## src/rtl/stage0_pkg.sv

```systemverilog
// Shared CPU pipeline package.
// Holds the instruction width, the bubble encoding and the fetch FSM state
// encoding used by the fetch stage, its bus interface and its skid buffer.
package stage0_pkg;

    localparam int INSTR_W = 32;

    typedef logic [INSTR_W-1:0] word_t;

    // addi x0,x0,0 -- the canonical RISC-V no-op used for pipeline bubbles
    localparam word_t NOP_INSTR = 32'h00000013;

    // Fetch FSM state encoding
    localparam logic [1:0] ST_FETCH   = 2'd0;
    localparam logic [1:0] ST_HOLD    = 2'd1;
    localparam logic [1:0] ST_DISCARD = 2'd2;

    // Force an address onto a word boundary
    function automatic word_t align_word(input word_t addr);
        return {addr[INSTR_W-1:2], 2'b00};
    endfunction

endpackage

```

## src/rtl/stage0_if.sv

```systemverilog
// Instruction memory request/response bus.
//   imem_req  : fetch stage requests a word at imem_addr
//   imem_addr : word-aligned request address
//   imem_ack  : memory response valid; imem_data is valid in the same cycle
//   imem_data : fetched instruction word
// master = fetch stage, slave = instruction memory.
interface stage0_if;
    import stage0_pkg::*;

    logic  imem_req;
    word_t imem_addr;
    logic  imem_ack;
    word_t imem_data;

    modport master (
        output imem_req,
        output imem_addr,
        input  imem_ack,
        input  imem_data
    );

    modport slave (
        input  imem_req,
        input  imem_addr,
        output imem_ack,
        output imem_data
    );

endinterface

```

## src/rtl/stage0_fetch_skid.sv

```systemverilog
// fetch_skid: one-entry buffer that parks a fetched word (and its PC) while
// the downstream stage is stalled.
//   clk, rst   : clock and synchronous active-high reset
//   load       : capture load_pc/load_instr
//   unload     : entry has been consumed by the outputs
//   clear      : flush the entry (redirect)
//   pc, instr  : buffered PC and instruction word
module fetch_skid
    import stage0_pkg::*;
(
    input  logic  clk,
    input  logic  rst,
    input  logic  load,
    input  logic  unload,
    input  logic  clear,
    input  word_t load_pc,
    input  word_t load_instr,
    output word_t pc,
    output word_t instr
);

    word_t pc_reg;
    word_t instr_reg;

    always_ff @(posedge clk) begin
        if (rst || clear || unload) begin
            pc_reg    <= '0;
            instr_reg <= '0;
        end else if (load) begin
            pc_reg    <= load_pc;
            instr_reg <= load_instr;
        end
    end

    assign pc    = pc_reg;
    assign instr = instr_reg;

endmodule

```

## src/rtl/stage0.sv

```systemverilog
// stage0: instruction fetch stage.
// Issues word fetches to instruction memory, registers the returned word for
// decode, inserts bubbles on missing data or redirects, and parks a word in a
// one-entry skid buffer when decode stalls.
//   clk, rst        : clock, synchronous active-high reset
//   en              : downstream advance enable (low = stall, outputs hold)
//   branch_taken    : one-cycle redirect request
//   branch_target   : redirect address (low two bits ignored)
//   imem            : instruction memory bus (master side)
//   PC_out          : address of instr_out
//   instr_out       : registered instruction word
//   valid_out       : instr_out is a real instruction (low = bubble)
module stage0
    import stage0_pkg::*;
#(
    parameter word_t RESET_VECTOR = 32'h00000000,
    parameter word_t NOP_INSTR    = stage0_pkg::NOP_INSTR
) (
    input  logic     clk,
    input  logic     rst,
    input  logic     en,
    input  logic     branch_taken,
    input  word_t    branch_target,
    stage0_if.master imem,
    output word_t    PC_out,
    output word_t    instr_out,
    output logic     valid_out
);

    logic [1:0] state_reg, state_next;
    word_t      fetch_pc_reg, fetch_pc_next;
    word_t      target_reg, target_next;
    word_t      pc_out_reg, pc_out_next;
    word_t      instr_reg, instr_next;
    logic       valid_reg, valid_next;

    logic       skid_load, skid_unload, skid_clear;
    word_t      skid_pc, skid_instr;
    word_t      branch_aligned;

    assign branch_aligned = align_word(branch_target);

    // HOLD already owns a word, so no request is outstanding there. DISCARD
    // keeps the old request up until memory answers it.
    assign imem.imem_req  = !rst && (state_reg != ST_HOLD);
    assign imem.imem_addr = fetch_pc_reg;

    always_comb begin
        state_next    = state_reg;
        fetch_pc_next = fetch_pc_reg;
        target_next   = target_reg;
        pc_out_next   = pc_out_reg;
        instr_next    = instr_reg;
        valid_next    = valid_reg;
        skid_load     = 1'b0;
        skid_unload   = 1'b0;
        skid_clear    = 1'b0;

        if (branch_taken) begin
            // Redirect beats both stall and memory response: always a bubble.
            instr_next = NOP_INSTR;
            valid_next = 1'b0;
            case (state_reg)
                ST_HOLD: begin
                    skid_clear    = 1'b1;
                    fetch_pc_next = branch_aligned;
                    state_next    = ST_FETCH;
                end
                ST_DISCARD: begin
                    // Newer redirect wins; if memory answers now, go straight on.
                    if (imem.imem_ack) begin
                        fetch_pc_next = branch_aligned;
                        state_next    = ST_FETCH;
                    end else begin
                        target_next = branch_aligned;
                    end
                end
                default: begin
                    if (imem.imem_ack) begin
                        fetch_pc_next = branch_aligned;
                    end else begin
                        // Request is in flight; it must complete before the
                        // address may change, so park the target.
                        target_next = branch_aligned;
                        state_next  = ST_DISCARD;
                    end
                end
            endcase
        end else begin
            case (state_reg)
                ST_HOLD: begin
                    if (en) begin
                        pc_out_next   = skid_pc;
                        instr_next    = skid_instr;
                        valid_next    = 1'b1;
                        skid_unload   = 1'b1;
                        fetch_pc_next = fetch_pc_reg + 32'd4;
                        state_next    = ST_FETCH;
                    end
                end
                ST_DISCARD: begin
                    if (en) begin
                        instr_next = NOP_INSTR;
                        valid_next = 1'b0;
                    end
                    if (imem.imem_ack) begin
                        fetch_pc_next = target_reg;
                        state_next    = ST_FETCH;
                    end
                end
                default: begin
                    if (imem.imem_ack) begin
                        if (en) begin
                            pc_out_next   = fetch_pc_reg;
                            instr_next    = imem.imem_data;
                            valid_next    = 1'b1;
                            fetch_pc_next = fetch_pc_reg + 32'd4;
                        end else begin
                            skid_load  = 1'b1;
                            state_next = ST_HOLD;
                        end
                    end else if (en) begin
                        instr_next = NOP_INSTR;
                        valid_next = 1'b0;
                    end
                end
            endcase
        end
    end

    always_ff @(posedge clk) begin
        if (rst) begin
            state_reg    <= ST_FETCH;
            fetch_pc_reg <= RESET_VECTOR;
            target_reg   <= '0;
            pc_out_reg   <= '0;
            instr_reg    <= NOP_INSTR;
            valid_reg    <= 1'b0;
        end else begin
            state_reg    <= state_next;
            fetch_pc_reg <= fetch_pc_next;
            target_reg   <= target_next;
            pc_out_reg   <= pc_out_next;
            instr_reg    <= instr_next;
            valid_reg    <= valid_next;
        end
    end

    fetch_skid u_skid (
        .clk        (clk),
        .rst        (rst),
        .load       (skid_load),
        .unload     (skid_unload),
        .clear      (skid_clear),
        .load_pc    (fetch_pc_reg),
        .load_instr (imem.imem_data),
        .pc         (skid_pc),
        .instr      (skid_instr)
    );

    assign PC_out    = pc_out_reg;
    assign instr_out = instr_reg;
    assign valid_out = valid_reg;

endmodule
```

## src/flat_wrapper.sv

```systemverilog
// flat-port wrapper written by rule: the top's interface ports become plain ports
module stage0_flat import stage0_pkg::*;
#(
    parameter word_t RESET_VECTOR = 32'h00000000,
    parameter word_t NOP_INSTR    = stage0_pkg::NOP_INSTR
)
  (clk, rst, en, branch_taken, branch_target, PC_out, instr_out, valid_out, imem_imem_req, imem_imem_addr, imem_imem_ack, imem_imem_data);
  stage0_if imem_i ();
  input  logic clk;
  input  logic rst;
  input  logic en;
  input  logic branch_taken;
  input  word_t branch_target;
  output word_t PC_out;
  output word_t instr_out;
  output logic valid_out;
  output wire logic [$bits(imem_i.imem_req)-1:0] imem_imem_req;
  output wire logic [$bits(imem_i.imem_addr)-1:0] imem_imem_addr;
  input wire logic [$bits(imem_i.imem_ack)-1:0] imem_imem_ack;
  input wire logic [$bits(imem_i.imem_data)-1:0] imem_imem_data;
  assign imem_imem_req = imem_i.imem_req;
  assign imem_imem_addr = imem_i.imem_addr;
  assign imem_i.imem_ack = imem_imem_ack;
  assign imem_i.imem_data = imem_imem_data;
  stage0 #(.RESET_VECTOR(RESET_VECTOR), .NOP_INSTR(NOP_INSTR)) u_core (.clk(clk), .rst(rst), .en(en), .branch_taken(branch_taken), .branch_target(branch_target), .imem(imem_i), .PC_out(PC_out), .instr_out(instr_out), .valid_out(valid_out));
endmodule
```

## config.mk

```make
export PLATFORM = asap7
export DESIGN_NAME = stage0_flat
export DESIGN_NICKNAME = d
export VERILOG_FILES = /design/src/rtl/stage0_pkg.sv /design/src/rtl/stage0_if.sv /design/src/rtl/stage0_fetch_skid.sv /design/src/rtl/stage0.sv /design/src/flat_wrapper.sv
export SDC_FILE = /design/constraint.sdc
export NUM_CORES = 1
export LEC_CHECK = 0
export BUFFER_PORTS_ARGS = -buffer_cell BUFx2_ASAP7_75t_R
export CAP_MARGIN = 20
export CORE_ASPECT_RATIO = 2
export CORE_MARGIN = 2.5
export CORE_UTILIZATION = 50
export CORNER = TC
export DETAILED_ROUTE_END_ITERATION = 8
export GPL_TIMING_DRIVEN = 0
export PLACE_DENSITY = 0.73
export RECOVER_POWER = 50
export SETUP_SLACK_MARGIN = 2.0
export SLEW_MARGIN = 40
export SYNTH_ARGS = -nofsm -noshare
export SYNTH_HDL_FRONTEND = slang
export SYNTH_HIERARCHICAL = 1
export SYNTH_MINIMUM_KEEP_SIZE = 0
export SYNTH_SLANG_ARGS = --single-unit
```

## constraint.sdc

```tcl
# times in ps, capacitances in fF
create_clock -name clk -period 380 [get_ports clk]
set_input_delay 38 -clock clk [delete_from_list [all_inputs] [get_ports clk]]
set_output_delay 38 -clock clk [all_outputs]
set_load 1 [all_outputs]
```

==> results of run 1 <==
-- report_power, final --
| group | internal (W) | switching, W |
|---|---|---|
| clock network | 0.000424 | 0.000252 |
| registers | 0.000638 | 0.0000256 |
| logic | 0.000117 | 0.000122 |
-- cells in the final DEF, fill, tap and decap left out, types with 4 or more instances in the layout --
cell	synthesis	layout
OA21x2	99	99
OR4x1	14	14
OR3x1	22	22
AO32x1	38	38
AO22x1	32	32
NAND2x1	77	77
NOR2x1	77	77
OR5x1	6	6
BUFx6f	14	12
AND4x1	4	4
AOI21x1	8	8
AO221x1	14	14
OA211x2	82	82
XNOR2x2	5	5
INVx1	180	179
BUFx2	70	294
BUFx16f	0	16
DFFHQNx1	191	191
OR2x2	5	5
AND3x1	15	15
AND2x2	107	107
BUFx10	0	5
AOI211x1	31	31
AO21x1	24	24
BUFx3	7	7
TIELOx1	1	4
OAI21x1	16	16
-- area by class of cell --
cell class,count,area [um^2]
timing repair buffer,223,16.3
clock buffer,26,7.44
tie,4,0.175
clock inverter,6,0.612
sequential,191,55.7
tap,176,5.13
inverter,180,7.89
fill,1544,110
buffer,95,8.40
multi-input combinational,691,73.0
-- metal layers --
metal / wire length (um) / up-vias / global-route usage, %
M1: - / 4394 / -
M5: 160 / 0 / 3.14
M4: 409 / 122 / 4.42
M3: 2020 / 632 / 20.6
M7: 0 / - / 0
M2: 1290 / 5917 / 16.6
M6: 0 / 0 / 0
-- metrics by stage --
| stage | area [um^2] | setup WS (ps) | cells | hold WS (ps) | utilization [%] |
|---|---|---|---|---|---|
| after floorplan | 145 | 48.5 | 1162 | 51.6 | - |
| after global placement | 162 | -23.4 | 1499 | 53.4 | 57.0 |
| after detailed placement | 162 | -29.0 | 1499 | 53.5 | 57.0 |
| after CTS | 175 | 13.1 | 1591 | 0.612 | 61.3 |
| after global routing | 175 | 2.20 | 1592 | 3.11 | 61.3 |
| final | 175 | 8.32 | 1592 | 6.34 | 61.3 |
-- cell families after synthesis --
family	synth area share, %
AO/OA/AOI/OAI	28.5
XOR/XNOR	0.904
adder cells (fa/ha/maj)	0.0904
buffers and inverters	11.4
flip-flops	38.4
other	0.0301
AND/OR/NAND/NOR	20.7
-- final timing paths --
check                                end  slack [ps]  cells past startpoint
hold / removal       u_core/state_reg[0]           6                      3
setup reg to reg  u_core/u_skid/instr[8]           8                      9
hold reg to reg         u_core/valid_out          54                      1
setup / recovery  u_core/u_skid/instr[8]           8                      9
-- worst max-delay path: stages (launching register included) --
cell and delay [ps]:
DFFHQNx1 82, INVx2 35, AND2x2 37, NOR3x1 28, BUFx2 39, AND2x2 31, BUFx12f 23, BUFx6f 25
AND2x2 20, OA21x2 20
-- repair_timing --
item	4_1_cts	5_1_grt
endpoints found under the hold margin	69	1
setup endpoints to repair	61	1
pin swaps	0	0
gates resized for setup	2	1
hold buffers	61	1
gates cloned	0	0
==> results.sh, run 1 <==
export IMPL_io_pins=167
export IMPL_start_kind="register"
export IMPL_max_slew_margin_rel_pct=74.8
export IMPL_drv_slew=0
export IMPL_arrival_ps=436
export IMPL_total_power_w=0.00158
export IMPL_finish_net_count=1472
export IMPL_worst_pin_slew_ps=80.6
export IMPL_drt_wl_total_mm=3.88
export IMPL_ys_seq_area_share_pct=38.4
export IMPL_syn_to_final_growth_pct=20.2
export IMPL_htreeDepth=4
export IMPL_finalSetupViolCount=0
export IMPL_p_per_area_nw_per_um2=9040
export IMPL_fin_crit_sh_pct=97.8
export IMPL_cts_buffers_inserted=17
export IMPL_timing_fmax_mhz=2690
export IMPL_async_flop_share_pct=0
export IMPL_clock_path_buffers=2
export IMPL_vias=11100
export IMPL_period_minus_slack_ps=372
export IMPL_dieHeight_um=29.1
export IMPL_min_path_type="in -> reg"
export IMPL_diodes=0
export IMPL_cts_tree="done"
export IMPL_start_util_pct=51.0
export IMPL_portBuffers=161
export IMPL_synth_most_common_cell="DFFHQNx1"
export IMPL_path_max_fanout=10
export IMPL_ant_nets=0
export IMPL_final_layout_size_suffix_gt1_share_pct=46.1
export IMPL_clockRootBuffer="BUFx8"
export IMPL_end_kind="register"
export IMPL_track_usage_pct=9.28
export IMPL_cp_required_ps=445
export IMPL_dp_hpwl_mm=3.14
export IMPL_clk_pin_slew_worst_paths_ps=14
export IMPL_grt_max_degree=20
export IMPL_r2r_start="u_core/state_reg[0]"
export IMPL_die_w_um=17.1
export IMPL_synthesis_area_um2=145
export IMPL_status="completed"
export IMPL_cts_sinks=191
export IMPL_rsz0062_at_grt="no"
export IMPL_p_leak_nw=164
export IMPL_grt_pass1_wl_mm=5.73
export IMPL_drt_wirelength_per_cell_um=2.43
export IMPL_critical_path_class="reg -> reg"
export IMPL_synth_top_area_share_pct=38.4
export IMPL_synth_ff_type="DFFHQNx1"
export IMPL_cts_setup_buffers=0
export IMPL_synth_seq_cells=191
export IMPL_synth_distinct_cells=39
export IMPL_grt_pass1_vias=10300
export IMPL_drtIter0Drc=262
export IMPL_grt_remaining_overflow=0
export IMPL_synth_common_cells="DFFHQNx1, INVx1, AND2x2"
export IMPL_synth_area_per_cell_um2=0.125
export IMPL_gp_congestion=0.628
export IMPL_tns_ps=0
export IMPL_ir_drop_v=0.00405
export IMPL_viasPerCell=6.95
export IMPL_rows=88
export IMPL_yosys_area_top_type="DFFHQNx1"
export IMPL_die_area_um2=496
export IMPL_yosys_warnings=34
export IMPL_dr_pass1_iters=4
export IMPL_drc_errors=0
export IMPL_core_area_um2=285
export IMPL_hold_viol_final=0
export IMPL_maxCapViolations=0
export IMPL_synth_area_leaders="DFFHQNx1, OA21x2, OA211x2"
export IMPL_clock_latency_ps=81
export IMPL_skew_ps=7.07
export IMPL_crit_start="u_core/state_reg[0]"
export IMPL_syn_inst=1159
export IMPL_worstHoldStart="imem_imem_ack"
Power figures use the tool's default switching activity.
==> inputs of run 2 (changes only) <==
--- a/config.mk
+++ b/config.mk
@@ -5,6 +5,7 @@
 export SDC_FILE = /design/constraint.sdc
 export NUM_CORES = 1
 export LEC_CHECK = 0
+export ABC_AREA = 1
 export BUFFER_PORTS_ARGS = -buffer_cell BUFx2_ASAP7_75t_R
 export CAP_MARGIN = 20
 export CORE_ASPECT_RATIO = 2
@@ -13,7 +14,7 @@
 export CORNER = TC
 export DETAILED_ROUTE_END_ITERATION = 8
 export GPL_TIMING_DRIVEN = 0
-export PLACE_DENSITY = 0.73
+export PLACE_DENSITY = 0.72
 export RECOVER_POWER = 50
 export SETUP_SLACK_MARGIN = 2.0
 export SLEW_MARGIN = 40
==> run 2 against run 1 <==
Register-to-register slack gained 14 ps. Fmax grew 2.0%. First-iteration DRC count shrank 15%. Final cell count grew 15%. Clock skew shrank 0.46 ps. Total power grew 3.5%. Flip-flop and latch count is the same. Global-route usage grew 0.54 points. Critical path depth shrank 3. Clock-buffer cell count shrank 7. Design area grew 8.4%. Via count grew 11%. Critical endpoint is now imem_imem_req. Largest cell class unchanged. Highest routed layer unchanged.
==> results.sh, run 2 <==
export IMPL_grt_max_degree=19
export IMPL_top_layer="M5"
export IMPL_drv_slew=0
export IMPL_yosys_area_top_type="DFFHQNx1"
export IMPL_total_power_w=0.00163
export IMPL_period_minus_slack_ps=364
export IMPL_setup_ws_ps=15.8
export IMPL_worstHoldStart="branch_target[23]"
export IMPL_wl_m4_um=425
export IMPL_cts_sinks=191
export IMPL_arrival_ps=326
export IMPL_syn_to_final_growth_pct=18.2
export IMPL_synth_distinct_cells=29
export IMPL_diodes=0
export IMPL_synth_area_leaders="DFFHQNx1, NOR2x1, INVx1"
export IMPL_end_kind="output port"
export IMPL_fin_crit_sh_pct=95.8
export IMPL_skew_ps=6.62
export IMPL_synth_area_per_cell_um2=0.114
export IMPL_synth_ff_type="DFFHQNx1"
export IMPL_r2r_start="u_core/state_reg[0]"
export IMPL_max_stage_delay_ps=80
export IMPL_clockRootBuffer="BUFx8"
export IMPL_ir_drop_v=0.00412
export IMPL_viasPerCell=6.69
export IMPL_numPlacedInstances=1746
export IMPL_drtIter0Drc=224
export IMPL_path_max_fanout=10
export IMPL_synth_seq_cells=191
export IMPL_hold_viol_final=0
export IMPL_critical_path_class="reg -> out"
export IMPL_yosys_warnings=34
export IMPL_finish_net_count=1701
export IMPL_drt_wl_total_mm=4.43
export IMPL_gp_congestion=0.622
export IMPL_max_slew_margin_rel_pct=70.0
export IMPL_htreeDepth=4
export IMPL_cp_required_ps=342
export IMPL_cp_slowest_cell="DFFHQNx2"
export IMPL_start_util_pct=51.2
export IMPL_dp_hpwl_mm=3.57
export IMPL_worstHoldEndpoint="u_core/imem.imem_addr[23]"
export IMPL_holdPathStages=4
export IMPL_grt_pass1_vias=11700
export IMPL_drc_errors=0
export IMPL_stdcell_count=1829
export IMPL_worstPathCellList="INVx2 -> NOR2x2 -> BUFx3 -> BUFx2 -> NOR2x1 -> BUFx2"
export IMPL_synth_top_area_share_pct=34.8
export IMPL_p_leak_nw=175
export IMPL_final_layout_size_suffix_gt1_share_pct=34.8
export IMPL_clk_pin_slew_worst_paths_ps=15
export IMPL_grt_pass1_wl_mm=6.48
export IMPL_vias=12200
export IMPL_m3_length_mm=2.42
export IMPL_start_kind="register"
export IMPL_rows=92
export IMPL_rsz0062_at_grt="no"
export IMPL_drt_wirelength_per_cell_um=2.42
export IMPL_dp_slack_ps=24.1
export IMPL_dr_pass1_iters=4
export IMPL_core_area_um2=313
export IMPL_portBuffers=160
export IMPL_clock_latency_ps=81
export IMPL_crit_start="u_core/state_reg[1]"
export IMPL_cts_setup_buffers=0
export IMPL_maxCapViolations=0
export IMPL_synth_common_cells="NOR2x1, INVx1, DFFHQNx1"
export IMPL_holdWs_ps=3.01
export IMPL_reg2reg_to="u_core/imem.imem_addr[17]"
export IMPL_synth_most_common_cell="NOR2x1"
export IMPL_cts_tree="done"
export IMPL_grt_remaining_overflow=0
export IMPL_die_w_um=17.7
export IMPL_dieHeight_um=30.3
export IMPL_wl_m2_mm=1.38
export IMPL_crit_top_cell="BUFx2"
export IMPL_status="completed"
export IMPL_async_flop_share_pct=0
export IMPL_clock_path_buffers=2
export IMPL_min_path_type="in -> reg"
export IMPL_syn_inst=1399
export IMPL_timing_fmax_mhz=2750
export IMPL_rrSetupSlack_ps=22
export IMPL_tns_ps=0
export IMPL_ant_nets=0
export IMPL_ys_seq_area_share_pct=34.8
export IMPL_die_area_um2=535
export IMPL_r2r_cells=10
export IMPL_synthesis_area_um2=160
export IMPL_io_pins=167
export IMPL_p_per_area_nw_per_um2=8640
export IMPL_track_usage_pct=9.82
export IMPL_final_cell_mix="NOR2x1, BUFx2, INVx1"
export IMPL_finalSetupViolCount=0
export IMPL_worst_pin_slew_ps=95.9
export IMPL_final_common_cell="NOR2x1"
export IMPL_cts_buffers_inserted=17
==> run 2: changes by cell type in the layout (fill, tap and decap cells not counted), sizes merged, moves of 27 or more <==
cell	delta
NOR2	+242
AOI21	+27
AND3	+27
AOI211	-31
OR3	+32
INV	+38
OA21	-54
AO22	-31
AO21	+45
==> run 2: cell families (layout without fill, tap and decap cells) <==
family | count (synthesis) | in the layout | share of synthesized area (%)
xor gates and xnor gates | 4 | 4 | 0.401
DFF | 191 | 191 | 34.8
buffers and inverters | 319 | 562 | 12.2
other | 1 | 4 | 0.0273
and+or+nand+nor | 599 | 599 | 33.4
AOI/OAI and AO/OA | 285 | 285 | 19.2
==> run 2: report_power, final <==
group          total, W  leakage, nW  internal, W  switching (W)
combinational  0.000335          121     0.000147       0.000188
sequential     0.000669         42.4     0.000643      0.0000256
clock          0.000630         11.0     0.000351       0.000279
==> run 2: worst max path at each step <==
stage	endpoint	slack, ps	cells past startpoint
3_3_place_gp	u_core/u_skid/instr[10]	24	9
3_5_place_dp	u_core/u_skid/pc[8]	24	9
6_report	imem_imem_req	16	6
2_1_floorplan	u_core/u_skid/pc[10]	68	10
5_1_grt	imem_imem_req	7	6
4_1_cts	imem_imem_req	8	6
==> run 2: critical path, delay by kind of cell (launching register included) <==
| family | cells | cell delay [ps] |
|---|---|---|
| buffers and inverters | 4 | 124 |
| flip-flops | 1 | 80 |
| AND/OR/NAND/NOR | 2 | 38 |
==> run 2: final cells by class <==
type / count / area [um^2]
Sequential cell: 191 / 55.7
Multi-Input combinational cell: 888 / 84.8
Timing Repair Buffer: 211 / 15.4
Tap cell: 184 / 5.37
Buffer: 102 / 9.67
Inverter: 217 / 9.56
Tie cell: 4 / 0.175
Fill cell: 1863 / 123
Clock inverter: 13 / 2.65
Clock buffer: 19 / 5.86
==> run 2: timing repair <==
action / CTS / global route
hold buffers: 49 / 2
resized for setup: 0 / 1
setup endpoints to repair: 0 / 1
hold endpoints to repair: 49 / 2
==> run 2: routing by layer <==
metal | up-vias | GRT usage [%]
M7 | - | 0
M6 | 0 | 0
M5 | 0 | 3.40
M4 | 105 | 4.00
M3 | 660 | 22.8
M2 | 6601 | 17.0
M1 | 4873 | -
==> run 2: metrics by stage <==
stage / utilization, % / area (um^2)
after floorplan: - / 160
after detailed placement: 56.7 / 177
after global placement: 56.7 / 177
final: 60.5 / 189
after global routing: 60.5 / 189
after CTS: 60.6 / 189
